==> config.mk <==
export PLATFORM = asap7
export DESIGN_NAME = seq_booth_mul_32_bit
export DESIGN_NICKNAME = d
export VERILOG_FILES = /design/src/rtl/seq_booth_mul_32_bit.sv
export SDC_FILE = /design/constraint.sdc
export NUM_CORES = 1
export LEC_CHECK = 0
export BUFFER_PORTS_ARGS = -buffer_cell BUFx3_ASAP7_75t_R
export CAP_MARGIN = 10
export CORE_ASPECT_RATIO = 0.8
export CORE_UTILIZATION = 27
export CORNER = TC
export CTS_BUF_LIST = BUFx4_ASAP7_75t_R
export DETAILED_ROUTE_END_ITERATION = 16
export SLEW_MARGIN = 30
export SYNTH_ARGS = -nofsm -noshare
export SYNTH_HDL_FRONTEND = slang
export SYNTH_SLANG_ARGS = --single-unit
==> constraint.sdc <==
# times in ps, capacitances in fF
create_clock -name clk -period 560 [get_ports clk]
set_clock_uncertainty 20 [all_clocks]
set_input_delay 84 -clock clk [delete_from_list [all_inputs] [get_ports clk]]
set_output_delay 84 -clock clk [all_outputs]
set_load 1 [all_outputs]
==> src/rtl/seq_booth_mul_32_bit.sv <==
// Sequential radix-2 Booth multiplier: signed N x N -> 2N product, one Booth step per clock.
// The product is read straight from the A/Q working registers, so it holds until the next accepted start.
module seq_booth_mul_32_bit #(
    parameter int N = 32
) (
    input  logic             clk,
    input  logic             rst_n,
    input  logic             start,
    input  logic [N-1:0]     multiplicand,
    input  logic [N-1:0]     multiplier,
    output logic             busy,
    output logic             done,
    output logic [2*N-1:0]   product
);

    localparam int CW = $clog2(N + 1);
    localparam logic [CW-1:0] CNT_ONE = CW'(1);
    localparam logic [CW-1:0] CNT_N   = CW'(N);

    typedef enum logic [1:0] {
        ST_IDLE = 2'd0,
        ST_RUN  = 2'd1,
        ST_DONE = 2'd2
    } state_t;

    state_t          state_r;
    state_t          state_s;
    logic [N:0]      a_r;
    logic [N-1:0]    q_r;
    logic            q_m1_r;
    logic [N:0]      m_r;
    logic [CW-1:0]   count_r;
    logic            busy_r;
    logic            done_r;
    logic            busy_s;
    logic            done_s;
    logic [N:0]      sum_s;
    logic [N:0]      a_sh_s;
    logic [N-1:0]    q_sh_s;
    logic            q_m1_sh_s;

    // Booth recoding: add or subtract M depending on the current bit pair.
    always_comb begin
        sum_s = a_r;
        case ({q_r[0], q_m1_r})
            2'b01:   sum_s = a_r + m_r;
            2'b10:   sum_s = a_r - m_r;
            default: sum_s = a_r;
        endcase
    end

    // Arithmetic right shift of {A, Q, q_m1}; A is N+1 bits so M = -2^(N-1) cannot overflow.
    assign a_sh_s    = {sum_s[N], sum_s[N:1]};
    assign q_sh_s    = {sum_s[0], q_r[N-1:1]};
    assign q_m1_sh_s = q_r[0];

    // State register plus registered busy/done.
    always_ff @(posedge clk) begin
        if (!rst_n) begin
            state_r <= ST_IDLE;
            busy_r  <= 1'b0;
            done_r  <= 1'b0;
        end else begin
            state_r <= state_s;
            busy_r  <= busy_s;
            done_r  <= done_s;
        end
    end

    // Next-state logic.
    always_comb begin
        state_s = state_r;
        case (state_r)
            ST_IDLE: begin
                if (start) begin
                    state_s = ST_RUN;
                end else begin
                    state_s = ST_IDLE;
                end
            end
            ST_RUN: begin
                if (count_r == CNT_ONE) begin
                    state_s = ST_DONE;
                end else begin
                    state_s = ST_RUN;
                end
            end
            ST_DONE: state_s = ST_IDLE;
            default: state_s = ST_IDLE;
        endcase
    end

    // Output decode from the next state so busy/done line up with the state register.
    always_comb begin
        busy_s = 1'b0;
        done_s = 1'b0;
        case (state_s)
            ST_IDLE: begin
                busy_s = 1'b0;
                done_s = 1'b0;
            end
            ST_RUN: begin
                busy_s = 1'b1;
                done_s = 1'b0;
            end
            ST_DONE: begin
                busy_s = 1'b1;
                done_s = 1'b1;
            end
            default: begin
                busy_s = 1'b0;
                done_s = 1'b0;
            end
        endcase
    end

    // Datapath: load operands on accept, one Booth step per RUN cycle, hold otherwise.
    always_ff @(posedge clk) begin
        if (!rst_n) begin
            a_r     <= '0;
            q_r     <= '0;
            q_m1_r  <= 1'b0;
            m_r     <= '0;
            count_r <= '0;
        end else begin
            case (state_r)
                ST_IDLE: begin
                    if (start) begin
                        a_r     <= '0;
                        q_r     <= multiplier;
                        q_m1_r  <= 1'b0;
                        m_r     <= {multiplicand[N-1], multiplicand};
                        count_r <= CNT_N;
                    end
                end
                ST_RUN: begin
                    a_r     <= a_sh_s;
                    q_r     <= q_sh_s;
                    q_m1_r  <= q_m1_sh_s;
                    count_r <= count_r - CNT_ONE;
                end
                default: begin
                    a_r     <= a_r;
                    q_r     <= q_r;
                    q_m1_r  <= q_m1_r;
                    m_r     <= m_r;
                    count_r <= count_r;
                end
            endcase
        end
    end

    assign busy    = busy_r;
    assign done    = done_r;
    assign product = {a_r[N-1:0], q_r};

endmodule
Word level (Yosys, flattened, before mapping)
Cells that the tools add are included.
Widths: inputs -> output; s select.
{ "op_classes": {"addsub": 3, "multipliers": 0, "div_mod_pow": 0, "magnitude_cmp": 0, "eq_ne": 7, "shifts": 0, "muxes": 14, "bitwise_logic": 0, "n_reduce_logical": 5} }
{ "ops": {"columns": ["cell", "n"], "rows": [
  ["$pmux 33 s2", 2],
  ["$pmux 32 s2", 1],
  ["$add 33x33->33", 1],
  ["$mux 33", 1],
  ["$sub 33x33->33", 1],
  ["$mux 32", 1],
  ["$pmux 6 s2", 1],
  ["$eq 2x1->1 const B", 3],
  ["$eq 6x1->1 const B", 1],
  ["$mux 6", 1],
  ["$sub 6x1->6 const B", 1],
  ["$eq 2x2->1 const B", 2],
  ["$mux 1", 4],
  ["$pmux 2 s2", 1],
  ["$reduce_and 2->1", 2],
  ["$logic_not 2->1", 1],
  ["$mux 2", 1],
  ["$ne 2x2->1 const B", 1],
  ["$pmux 1 s2", 1],
  ["$reduce_bool 2->1", 1],
  ["$reduce_or 2->1", 1]
]} }
{ "word_totals": {"ff_bits": 108, "latchBits": 0, "ramBits": 0, "rom_bits": 0, "in_bits": 67, "wordCells": 37, "n_memories": 0} }

Logic depth before layout (Yosys ltp)
Gate-level depths: netlist of the first run.
{ "depth": {"ltp_word": 6, "mapped_depth": 15} }

Worst setup path before layout of the first run
No wires, ideal clock.
{ "synth_timing": {"path_type": "reg-to-reg", "start": "register m_r[0]", "end": "register a_r[29]", "setup_time_ps": 6.8, "t_arrival_ps": 483.4, "path_slack_ps": 49.8, "path_stages_with_launch": 13, "path_buffers": 1, "period_less_slack_ps": 510.2, "cell_sequence": "DFFHQNx1 AND4x2 BUFx6f AND5x1 AND3x1 AO21x1 XOR2x2 XNOR2x2 OR4x1 OR2x2 OR4x1 OA211x2 OA211x2"} }
{ "synth_via": {"elab_chain_len": 3} }
{ "synth_lines": {"columns": ["item", "line_no", "source"], "rows": [
  ["from (decl)", "31", "logic [N:0] m_r;"],
  ["from (signal assigned)", "132", "m_r <= {multiplicand[N-1], multiplicand};"],
  ["from (signal assigned)", "146", "m_r <= m_r;"],
  ["$sub 33x33->33 / $add 33x33->33 (equally long branches)", "47, 46", null],
  ["$pmux 33 s2 *", "45", "case ({q_r[0], q_m1_r})"],
  ["$pmux 33 s2 *", "126", "case (state_r)"],
  ["to (signal assigned)", "137", "a_r <= a_sh_s;"],
  ["to (signal assigned)", "143", "a_r <= a_r;"],
  ["to (decl)", "28", "logic [N:0] a_r;"]
]} }
Mark *: on every way between the ends. The rest lies on a longest branch, timed or not.
A chain may end at the register's enable or synchronous reset.

Final worst setup path of the first run
{ "layout_timing": {"start": "register m_r[2]", "end": "register a_r[26]"} }
The elaborated chain is that of the path after synthesis.

==> summary.md, run 1 <==
| Metric | Value |
|---|---|
| Worst VDD drop | `1250 uV` |
| HPWL Detailed | `2630 um` |
| Clock Latency Late Sink | `77 ps` |
| CTS buffer count | `9` |
| CORE AREA | `479 um2` |
| Static leakage | `132 nW` |
| CTS tree | `done` |
| Share of cells above drive strength 1 | `0.437` |
| Top Ports | `133` |
| Gr usage total | `0.0714` |
| WS Path Type | `reg -> reg` |
| Die ar. | `579 um2` |
| Ranking of synthesized cells by area | `DFFHQNx1, XNOR2x2, OA211x2, AND2x2, NAND2x1` |
| Final WS setup | `15.7 ps` |
| CTS Sinks | `106` |
| Top cell type by total area after synthesis | `DFFHQNx1` |
| First-pass GRT wire length | `5230 um` |
| Crit end category | `flop` |
| Hold_buf cts | `0` |
| Maximum net fanout on the critical path | `10` |
| Total gr overflow | `0` |
| Max Cap Viol | `0` |
| Worst slew margin | `0.489` |
| # rows | `72` |
| Die Y | `21.7 um` |
| Final period utilization | `0.972` |
| Starting density of the core | `0.274` |
| Number of warnings issued by yosys | `1` |
| Post-Syn Area | `131 um2` |
| Most numerous cell in the Yosys netlist | `INVx1` |
| FILL cells | `2184` |
| CP required | `612 ps` |
| Area growth from synthesis to layout | `12.3%` |
| H-tree depth | `3` |
| Worst-margin pin slew | `164 ps` |
| Post-synth top area share | `0.235` |
| Fmax | `1.84 GHz` |
| Critical Path Source Type | `flop` |
| Average size of a mapped cell | `0.123 um2` |
| Final Util | `0.308` |
| Crit path DAT | `597 ps` |
| Largest net degree at the start of global routing | `62` |
| Routed length per instance | `2.63 um` |
| Via count | `10800` |
| Vias per cell | `8.11` |
| Dominant synthesized flop cell | `DFFHQNx1` |
| Yosys cell types | `48` |
| Pre-antenna DRT Iters | `4` |
| Initial drt markers | `250` |
| Register area share after synthesis | `0.235` |
| Synth Instances | `1071` |
| DP Worst Slack | `24.1 ps` |
| Synth async-reset ratio | `0` |
| Pwr dens | `5250 mW/mm2` |
| Post-synth top cells | `INVx1, DFFHQNx1, AND2x2` |
| Number of global-route vias before repair | `9591` |
| Clock Tree Buf Depth | `2` |
| Ant diodes | `0` |
| Final setup TNS | `0 ps` |
| Status | `finished clean` |
| Area of the multi-input gates | `89.1 um2` |
| Slew Limit Fails | `0` |
| Die Width | `26.7 um` |
| Final Wtd Congestion | `0.586` |
| Sequential Area | `30.9 um2` |
| Final setup fails | `0` |
| Final net count | `1248` |
| Hold Slack | `11.8 ps` |
| RSZ-0062 raised after global routing | `false` |
| Flop and latch count out of synthesis | `106` |
| Port Buffers | `132` |
| Syn Nets | `1139` |
| WL final | `3490 um` |
| Post-CTS setup buffer count | `0` |
| Clock-pin slew on the worst setup and hold paths | `38 ps` |
| Detail Route Antenna Nets | `0` |
| Hold Vio Cnt, Final | `0` |
| CTS-repair resized insts | `0` |
| Root Buffer | `BUFx4` |
| DR DRC count | `0` |
| Crit path time final | `544 ps` |
| Worst hold path type | `in -> reg` |
[layout by cell type, fill, tap and decap left out, types with 4 or more instances in the layout]
master / count
NAND3x1: 7
AO32x1: 31
OA21x2: 35
AO221x1: 39
AND4x2: 4
DFFHQNx1: 104
OR4x1: 22
NOR3x1: 8
XNOR2x1: 11
AND5x1: 6
AOI211x1: 10
XOR2x2: 20
NAND2x1: 66
OA31x2: 9
BUFx3: 167
AND4x1: 21
OR3x1: 43
AOI22x1: 5
XNOR2x2: 54
OAI21x1: 27
OA211x2: 58
AND3x1: 33
AO21x1: 43
AND2x2: 69
NOR2x1: 19
AOI21x1: 5
OAI22x1: 33
INVx1: 128
OR2x2: 36
BUFx4: 9
MAJx2: 23
[state kept, by name (all words and copies together), names as in the netlist]
register	cells
a_r	32
q_m1_r	1
q_r	32
busy	1
state_r	2
m_r	32
count_r	6
[path summary, 6_finish.rpt]
check                                      from          to  slack [ps]  cells past startpoint
worst max register to register           m_r[2]     a_r[26]          16                     13
worst min register to register       count_r[5]  state_r[1]          40                      1
worst min-delay path            multiplicand[6]      m_r[6]          12                      2
worst max-delay path                     m_r[2]     a_r[26]          16                     13
[report_power, final]
part,total (W),switching (W),internal [W]
logic,0.000378,0.000191,0.000186
clock network,0.000130,0.0000919,0.0000378
registers,0.000268,0.0000197,0.000248
total,0.000775,0.000303,0.000472
[metrics by stage]
stage          std cells  power [W]  instance area [um2]
2_1_floorplan       1071   0.000587                  131
6_report            1329   0.000775                  148
3_5_place_dp        1309   0.000650                  145
5_1_grt             1329   0.000802                  148
3_3_place_gp        1309   0.000649                  145
4_1_cts             1325   0.000774                  147
[area by class of cell]
type                    count  area share
clock buffers               9     0.00623
clock inverters             7     0.00771
inverters                 129      0.0384
well taps                 144      0.0285
flip-flops and latches    106       0.210
multi-input cells         762       0.604
repair buffers            172       0.106
[cell families (layout without fill, tap and decap cells)]
| logic type | count (synthesis) | after routing | share of synthesized area |
|---|---|---|---|
| adders and majority gates | 24 | 24 | 0.0245 |
| xor gates and xnor gates | 85 | 85 | 0.105 |
| DFF | 106 | 106 | 0.235 |
| buffers and inverters | 203 | 317 | 0.0866 |
| and+or+nand+nor | 339 | 339 | 0.246 |
| AOI/OAI and AO/OA | 314 | 314 | 0.302 |
[worst max-delay path, cell delays in order, from the launching register on]
cell and delay (ps):
DFFHQNx1 62, AND4x2 49, BUFx3 32, AND5x2 55, AND4x2 51, NOR3x1 23, XNOR2x1 36, NOR3x1 26
AND2x2 25, AO221x1 35, AO21x1 30, XOR2x2 31, OR3x1 29, AO32x1 29
[routing by layer]
metal	routed length, um	vias up	part of all wire	track usage
M1	-	4055	-	-
M2	1450	5896	0.42	0.177
M3	1570	691	0.45	0.130
M4	325	138	0.093	0.0209
M5	147	2	0.042	0.0219
M6	0	0	0	0
M7	0	-	0	0
Power figures use the tool's default switching activity.
==> run 2: changes to the inputs <==
CORE_UTILIZATION = 60   (was 27)
PLACE_DENSITY = 0.84   (was default)
==> run 2 against run 1 <==
Critical path type unchanged. Sequential power barely moved. Register-to-register slack barely moved. Utilization rose by 38 points. Non-clock buffer count fell by 3. Largest power group unchanged. Largest cell class unchanged.
==> summary.md, run 2 (synthesized netlist as in run 1, its figures left out) <==
| Metric | Value |
|---|---|
| M4 WL post-DR | `429 um (+32%)` |
| Final instance area | `146 um2 (-0.83%)` |
| Initial drt markers | `274 (+9.6%)` |
| Commonest non-fill, non-tap cell in the layout | `BUFx3` |
| Total gr overflow | `0 (unchanged)` |
| Starting density of the core | `0.615 (+0.341)` |
| Clock Tree Buf Depth | `2 (unchanged)` |
| Final period utilization | `0.971 (about the same)` |
| Die Y | `15.2 um (-30%)` |
| Number of global-route vias before repair | `9596 (+0.052%)` |
| Root Buffer | `BUFx4` |
| HPWL Detailed | `2340 um (-11%)` |
| Die ar. | `282 um2 (-51%)` |
| Regs by FF count | `a_r: 32 flops, m_r: 32 flops, q_r: 32 flops` |
| CTS tree | `done` |
| Max Cap Viol | `0 (unchanged)` |
| CTS buffer count | `9 (unchanged)` |
| CTS-repair resized insts | `0 (unchanged)` |
| Detail Route Antenna Nets | `0 (unchanged)` |
| Hold Slack | `13.2 ps (+1.33 ps)` |
| Pre-antenna DRT Iters | `4 (unchanged)` |
| Maximum net fanout on the critical path | `12 (+2)` |
| Status | `finished clean` |
| Die Width | `18.5 um (-30%)` |
| RSZ-0062 raised after global routing | `false` |
| Gr usage total | `0.131 (+0.0599)` |
| Placement Cell Area | `143 um2 (-0.84%)` |
| WL final | `3110 um (-11%)` |
| # rows | `48 (-33%)` |
| Hold Vio Cnt, Final | `0 (unchanged)` |
| Critical Path Source Type | `flop` |
| Post-CTS setup buffer count | `0 (unchanged)` |
| Vias per cell | `8.50 (+4.8%)` |
| DR DRC count | `0 (unchanged)` |
| Final net count | `1245 (-0.24%)` |
| Routed wl M3 | `1440 um (-8.2%)` |
| Top Ports | `133 (unchanged)` |
| Clock-pin slew on the worst setup and hold paths | `40 ps (+2 ps)` |
| Crit path time final | `544 ps (-0.422 ps)` |
| Final setup fails | `0 (unchanged)` |
| Ant diodes | `0 (unchanged)` |
| First-pass GRT wire length | `4820 um (-7.9%)` |
| H-tree depth | `3 (unchanged)` |
| Hold_buf cts | `0 (unchanged)` |
| DRT M2 WL | `1150 um (-21%)` |
| Share of cells above drive strength 1 | `0.434 (-0.00312)` |
| Via count | `10900 (+0.81%)` |
| Worst-margin pin slew | `163 ps (-0.755 ps)` |
| Area growth from synthesis to layout | `11.4%` |
| Placed insts | `1260 (-3.7%)` |
| Slew Limit Fails | `0 (unchanged)` |
| Post-route non-filler standard cell count | `1278 (-3.8%)` |
| Worst slew margin | `0.491 (+0.00236)` |
| CORE AREA | `213 um2 (-55%)` |
| Port Buffers | `132 (unchanged)` |
| Final setup TNS | `0 ps (unchanged)` |
| Final Wtd Congestion | `0.628 (+7.2%)` |
| CTS Sinks | `106 (unchanged)` |
| Worst VDD drop | `3020 uV (+140%)` |
| Worst hold path type | `in -> reg` |
| Final Util | `0.685 (+0.377)` |
| Largest net degree at the start of global routing | `64 (+3.2%)` |
| Pwr dens | `5370 mW/mm2 (+2.3%)` |
| Most frequent cells in the layout | `BUFx3, INVx1, DFFHQNx1` |
| Crit path DAT | `594 ps (-3 ps)` |
| Clock Latency Late Sink | `75 ps (-2 ps)` |
| Fmax | `1.84 GHz (about the same)` |
| WS Path Type | `reg -> reg` |
| Crit end category | `flop` |
| CP required | `610 ps (-3 ps)` |
| Static leakage | `132 nW (about the same)` |
| Routed length per instance | `2.43 um (-7.5%)` |
## run 2: cell types whose count changed in the layout (fill, tap and decap cells not counted), sizes merged
cell and delta:
BUF -3, INV -1, CKINVDC +1
## run 2: layer usage
| layer | vias up | part of all wire | track usage |
|---|---|---|---|
| M1 | 4051 | - | - |
| M2 | 5828 | 0.37 | 0.321 |
| M3 | 865 | 0.46 | 0.252 |
| M4 | 125 | 0.14 | 0.0402 |
| M5 | 0 | 0.029 | 0.0269 |
| M6 | 0 | 0 | 0 |
| M7 | - | 0 | 0 |
## run 2: final cells by class
cell class | instances | area [um2]
fill | 1115 | 67.2
multi-input combinational | 762 | 89.0
tap | 96 | 2.80
timing repair buffer | 169 | 15.4
sequential | 106 | 30.9
clock buffer | 9 | 0.919
clock inverter | 7 | 1.60
inverter | 129 | 5.64
## run 2: worst paths after layout
kind / startpoint / endpoint / slack [ps] / depth (start not counted)
worst max register to register: m_r[3] / a_r[29] / 16 / 13
worst min register to register: count_r[5] / state_r[1] / 40 / 1
worst max-delay path: m_r[3] / a_r[29] / 16 / 13
worst min-delay path: multiplicand[3] / m_r[3] / 13 / 2
## run 2: through the flow
step	setup WS (ps)	power, W
finish	16.1	0.000786
global route	2.33	0.000807
CTS	22.1	0.000780
detailed placement	27.0	0.000648
global placement	31.0	0.000644
floorplan	49.8	0.000587
## run 2: power breakdown
group | internal, W | switching, W
Clock | 0.0000418 | 0.0000987
Sequential | 0.000248 | 0.0000197
Combinational | 0.000186 | 0.000192
Total | 0.000476 | 0.000310
## run 2: critical path, cell delays in order, from the launching register on
cell and delay (ps):
DFFHQNx1 62, AND4x2 58, BUFx6f 33, AO32x1 28, XNOR2x2 39, XNOR2x2 32, OR2x2 25, AO21x1 26
OR2x2 29, OA21x2 32, OA211x2 42, OR4x1 37, OA211x2 38, OA211x2 32
==> run 3: changes to the inputs <==
clock period = 569 ps   (was 560 ps; I/O delays follow)
==> run 3 against run 2 <==
Setup slack improved by 1.5 ps. Non-clock buffer count rose by 4. Critical path depth did not move. Design area rose by 0.73%. Sequential cell count did not move. First-iteration DRC count rose by 9.5%. Routed wire length rose by 2.1%. Critical endpoint unchanged. Largest power group unchanged. Highest routed layer is now M7.
==> summary.md, run 3 (synthesized netlist as in run 1, its figures left out) <==
| Metric | Value |
|---|---|
| Largest net degree at the start of global routing | `63 (-1.6%)` |
| CP Cell Sequence | `AND4x2, BUFx3, AO32x1, XNOR2x2, XNOR2x2, OR2x2, AO21x1, OR2x2, OA21x2, OA211x2, OR4x1, OA211x2, OA211x2` |
| CTS Sinks | `106 (unchanged)` |
| Die ar. | `282 um2 (unchanged)` |
| Clock Latency Late Sink | `74 ps (about the same)` |
| Gr usage total | `0.131 (-0.000260)` |
| Share of cells above drive strength 1 | `0.436 (+0.00154)` |
| Number of global-route vias before repair | `9612 (+0.17%)` |
| Hold_buf cts | `0 (unchanged)` |
| Final period utilization | `0.969 (-0.00215)` |
| HPWL Detailed | `2340 um (about the same)` |
| Placement Cell Area | `143 um2 (about the same)` |
| Top Ports | `133 (unchanged)` |
| Root Buffer | `BUFx4` |
| Crit end category | `flop` |
| Crit-path slowest cell | `DFFHQNx1` |
| Final setup TNS | `0 ps (unchanged)` |
| Detail Route Antenna Nets | `0 (unchanged)` |
| Max Cap Viol | `0 (unchanged)` |
| Area growth from synthesis to layout | `12.2%` |
| Critical Path Source Type | `flop` |
| M4 WL post-DR | `465 um (+8.4%)` |
| Crit path DAT | `601 ps (+8 ps)` |
| CORE AREA | `213 um2 (unchanged)` |
| Final instance area | `147 um2 (+0.73%)` |
| Status | `finished clean` |
| Die Y | `15.2 um (unchanged)` |
| Most frequent cells in the layout | `BUFx3, INVx1, DFFHQNx1` |
| Routed length per instance | `2.47 um (+1.7%)` |
| Die Width | `18.5 um (unchanged)` |
| RSZ-0062 raised after global routing | `false` |
| Pwr dens | `5270 mW/mm2 (-1.9%)` |
| Crit path time final | `551 ps (+7.52 ps)` |
| Cell family with most CP delay | `compound AO/OA/AOI/OAI gates` |
| CP most frequent cell | `OA211x2` |
| WS Path Type | `reg -> reg` |
| Starting density of the core | `0.615 (unchanged)` |
| Final setup fails | `0 (unchanged)` |
| Vias per cell | `8.58 (+0.87%)` |
| Commonest non-fill, non-tap cell in the layout | `BUFx3` |
| WL final | `3170 um (+2.1%)` |
| Clock-pin slew on the worst setup and hold paths | `38 ps (-2 ps)` |
| DRT M2 WL | `1110 um (-2.8%)` |
| Fmax | `1.81 GHz (-1.4%)` |
| Ant diodes | `0 (unchanged)` |
| Static leakage | `133 nW (+0.61%)` |
| CTS tree | `done` |
| Area of the multi-input gates | `89.1 um2 (+0.11%)` |
| CP required | `619 ps (+9 ps)` |
| Worst-margin pin slew | `168 ps (+5.47 ps)` |
| H-tree depth | `3 (unchanged)` |
| Final net count | `1250 (+0.40%)` |
| Total gr overflow | `0 (unchanged)` |
| Final Wtd Congestion | `0.610 (-2.8%)` |
| First-pass GRT wire length | `4820 um (about the same)` |
| Pre-antenna DRT Iters | `4 (unchanged)` |
| Worst hold path type | `in -> reg` |
| Post-CTS setup buffer count | `0 (unchanged)` |
| # rows | `48 (unchanged)` |
| Internal reg-to-reg setup slack | `18 ps (about the same)` |
| CTS buffer count | `9 (unchanged)` |
| Worst VDD drop | `2740 uV (-9.2%)` |
| Max incr delay on CP | `71 ps (+9 ps)` |
| CP bufs+invs | `1 (unchanged)` |
| Hold Vio Cnt, Final | `0 (unchanged)` |
| Maximum net fanout on the critical path | `11 (-1)` |
| Via count | `11000 (+1.3%)` |
| Initial drt markers | `300 (+9.5%)` |
| DR DRC count | `0 (unchanged)` |
| Port Buffers | `132 (unchanged)` |
| Clock Tree Buf Depth | `2 (unchanged)` |
| Sequential Area | `30.9 um2 (unchanged)` |
| CTS-repair resized insts | `0 (unchanged)` |
| FILL cells | `1139 (+2.2%)` |
| Regs by FF count | `a_r: 32 flops, m_r: 32 flops, q_r: 32 flops` |
| Slew Limit Fails | `0 (unchanged)` |
| Routed wl M3 | `1490 um (+3.1%)` |
| Worst slew margin | `0.474 (-0.0171)` |
## run 3: cell types whose count changed in the layout (fill, tap and decap cells not counted), sizes merged
cell	previous run	this run
AND4	25	26
BUF	178	182
CKINVDC	3	5
INV	133	131
## run 3: through the flow
step / setup slack, ps / hold slack, ps / total power (W) / utilization / instances
floorplan: 58.8 / 36.9 / 0.000578 / - / 1071
global placement: 29.4 / 39.1 / 0.000634 / 0.671 / 1260
detailed placement: 21.9 / 39.8 / 0.000637 / 0.672 / 1262
CTS: 11.9 / 15.7 / 0.000769 / 0.686 / 1278
global route: 9.92 / 12.6 / 0.000796 / 0.690 / 1283
finish: 17.6 / 16.1 / 0.000776 / 0.690 / 1283
## run 3: worst reg2reg max path, stage delays in order (launching register included)
cell      delay (ps)
DFFHQNx1          71
AND4x2            65
BUFx3             37
AO32x1            27
XNOR2x2           39
XNOR2x2           30
OR2x2             24
AO21x1            23
OR2x2             28
OA21x2            32
OA211x2           43
OR4x1             40
OA211x2           39
OA211x2           31
## run 3: final timing paths
check,startpoint,to,cells after the start
setup reg to reg,m_r[2],a_r[29],13
hold / removal,multiplicand[25],m_r[25],2
hold reg to reg,count_r[5],state_r[1],1
setup / recovery,m_r[2],a_r[29],13
## run 3: layout make-up
cell class	instances	share of cell area
Multi-Input combinational cell	763	0.605
Timing Repair Buffer	173	0.108
Clock inverter	7	0.0139
Inverter	129	0.0383
Tap cell	96	0.0190
Clock buffer	9	0.00623
Sequential cell	106	0.210
## run 3: per-layer routing
layer / track usage / up-vias / share of wire
M7: 0 / - / 0.00063
M5: 0.0304 / 4 / 0.032
M4: 0.0400 / 128 / 0.15
M2: 0.316 / 5903 / 0.35
M1: - / 4062 / -
M3: 0.252 / 907 / 0.47
M6: 0 / 2 / 0.00095
## run 3: report_power, final
| part | switching, W | internal [W] | total (W) |
|---|---|---|---|
| logic | 0.000189 | 0.000183 | 0.000373 |
| registers | 0.0000202 | 0.000244 | 0.000264 |
| clock network | 0.0000979 | 0.0000417 | 0.000140 |
| total | 0.000307 | 0.000469 | 0.000776 |
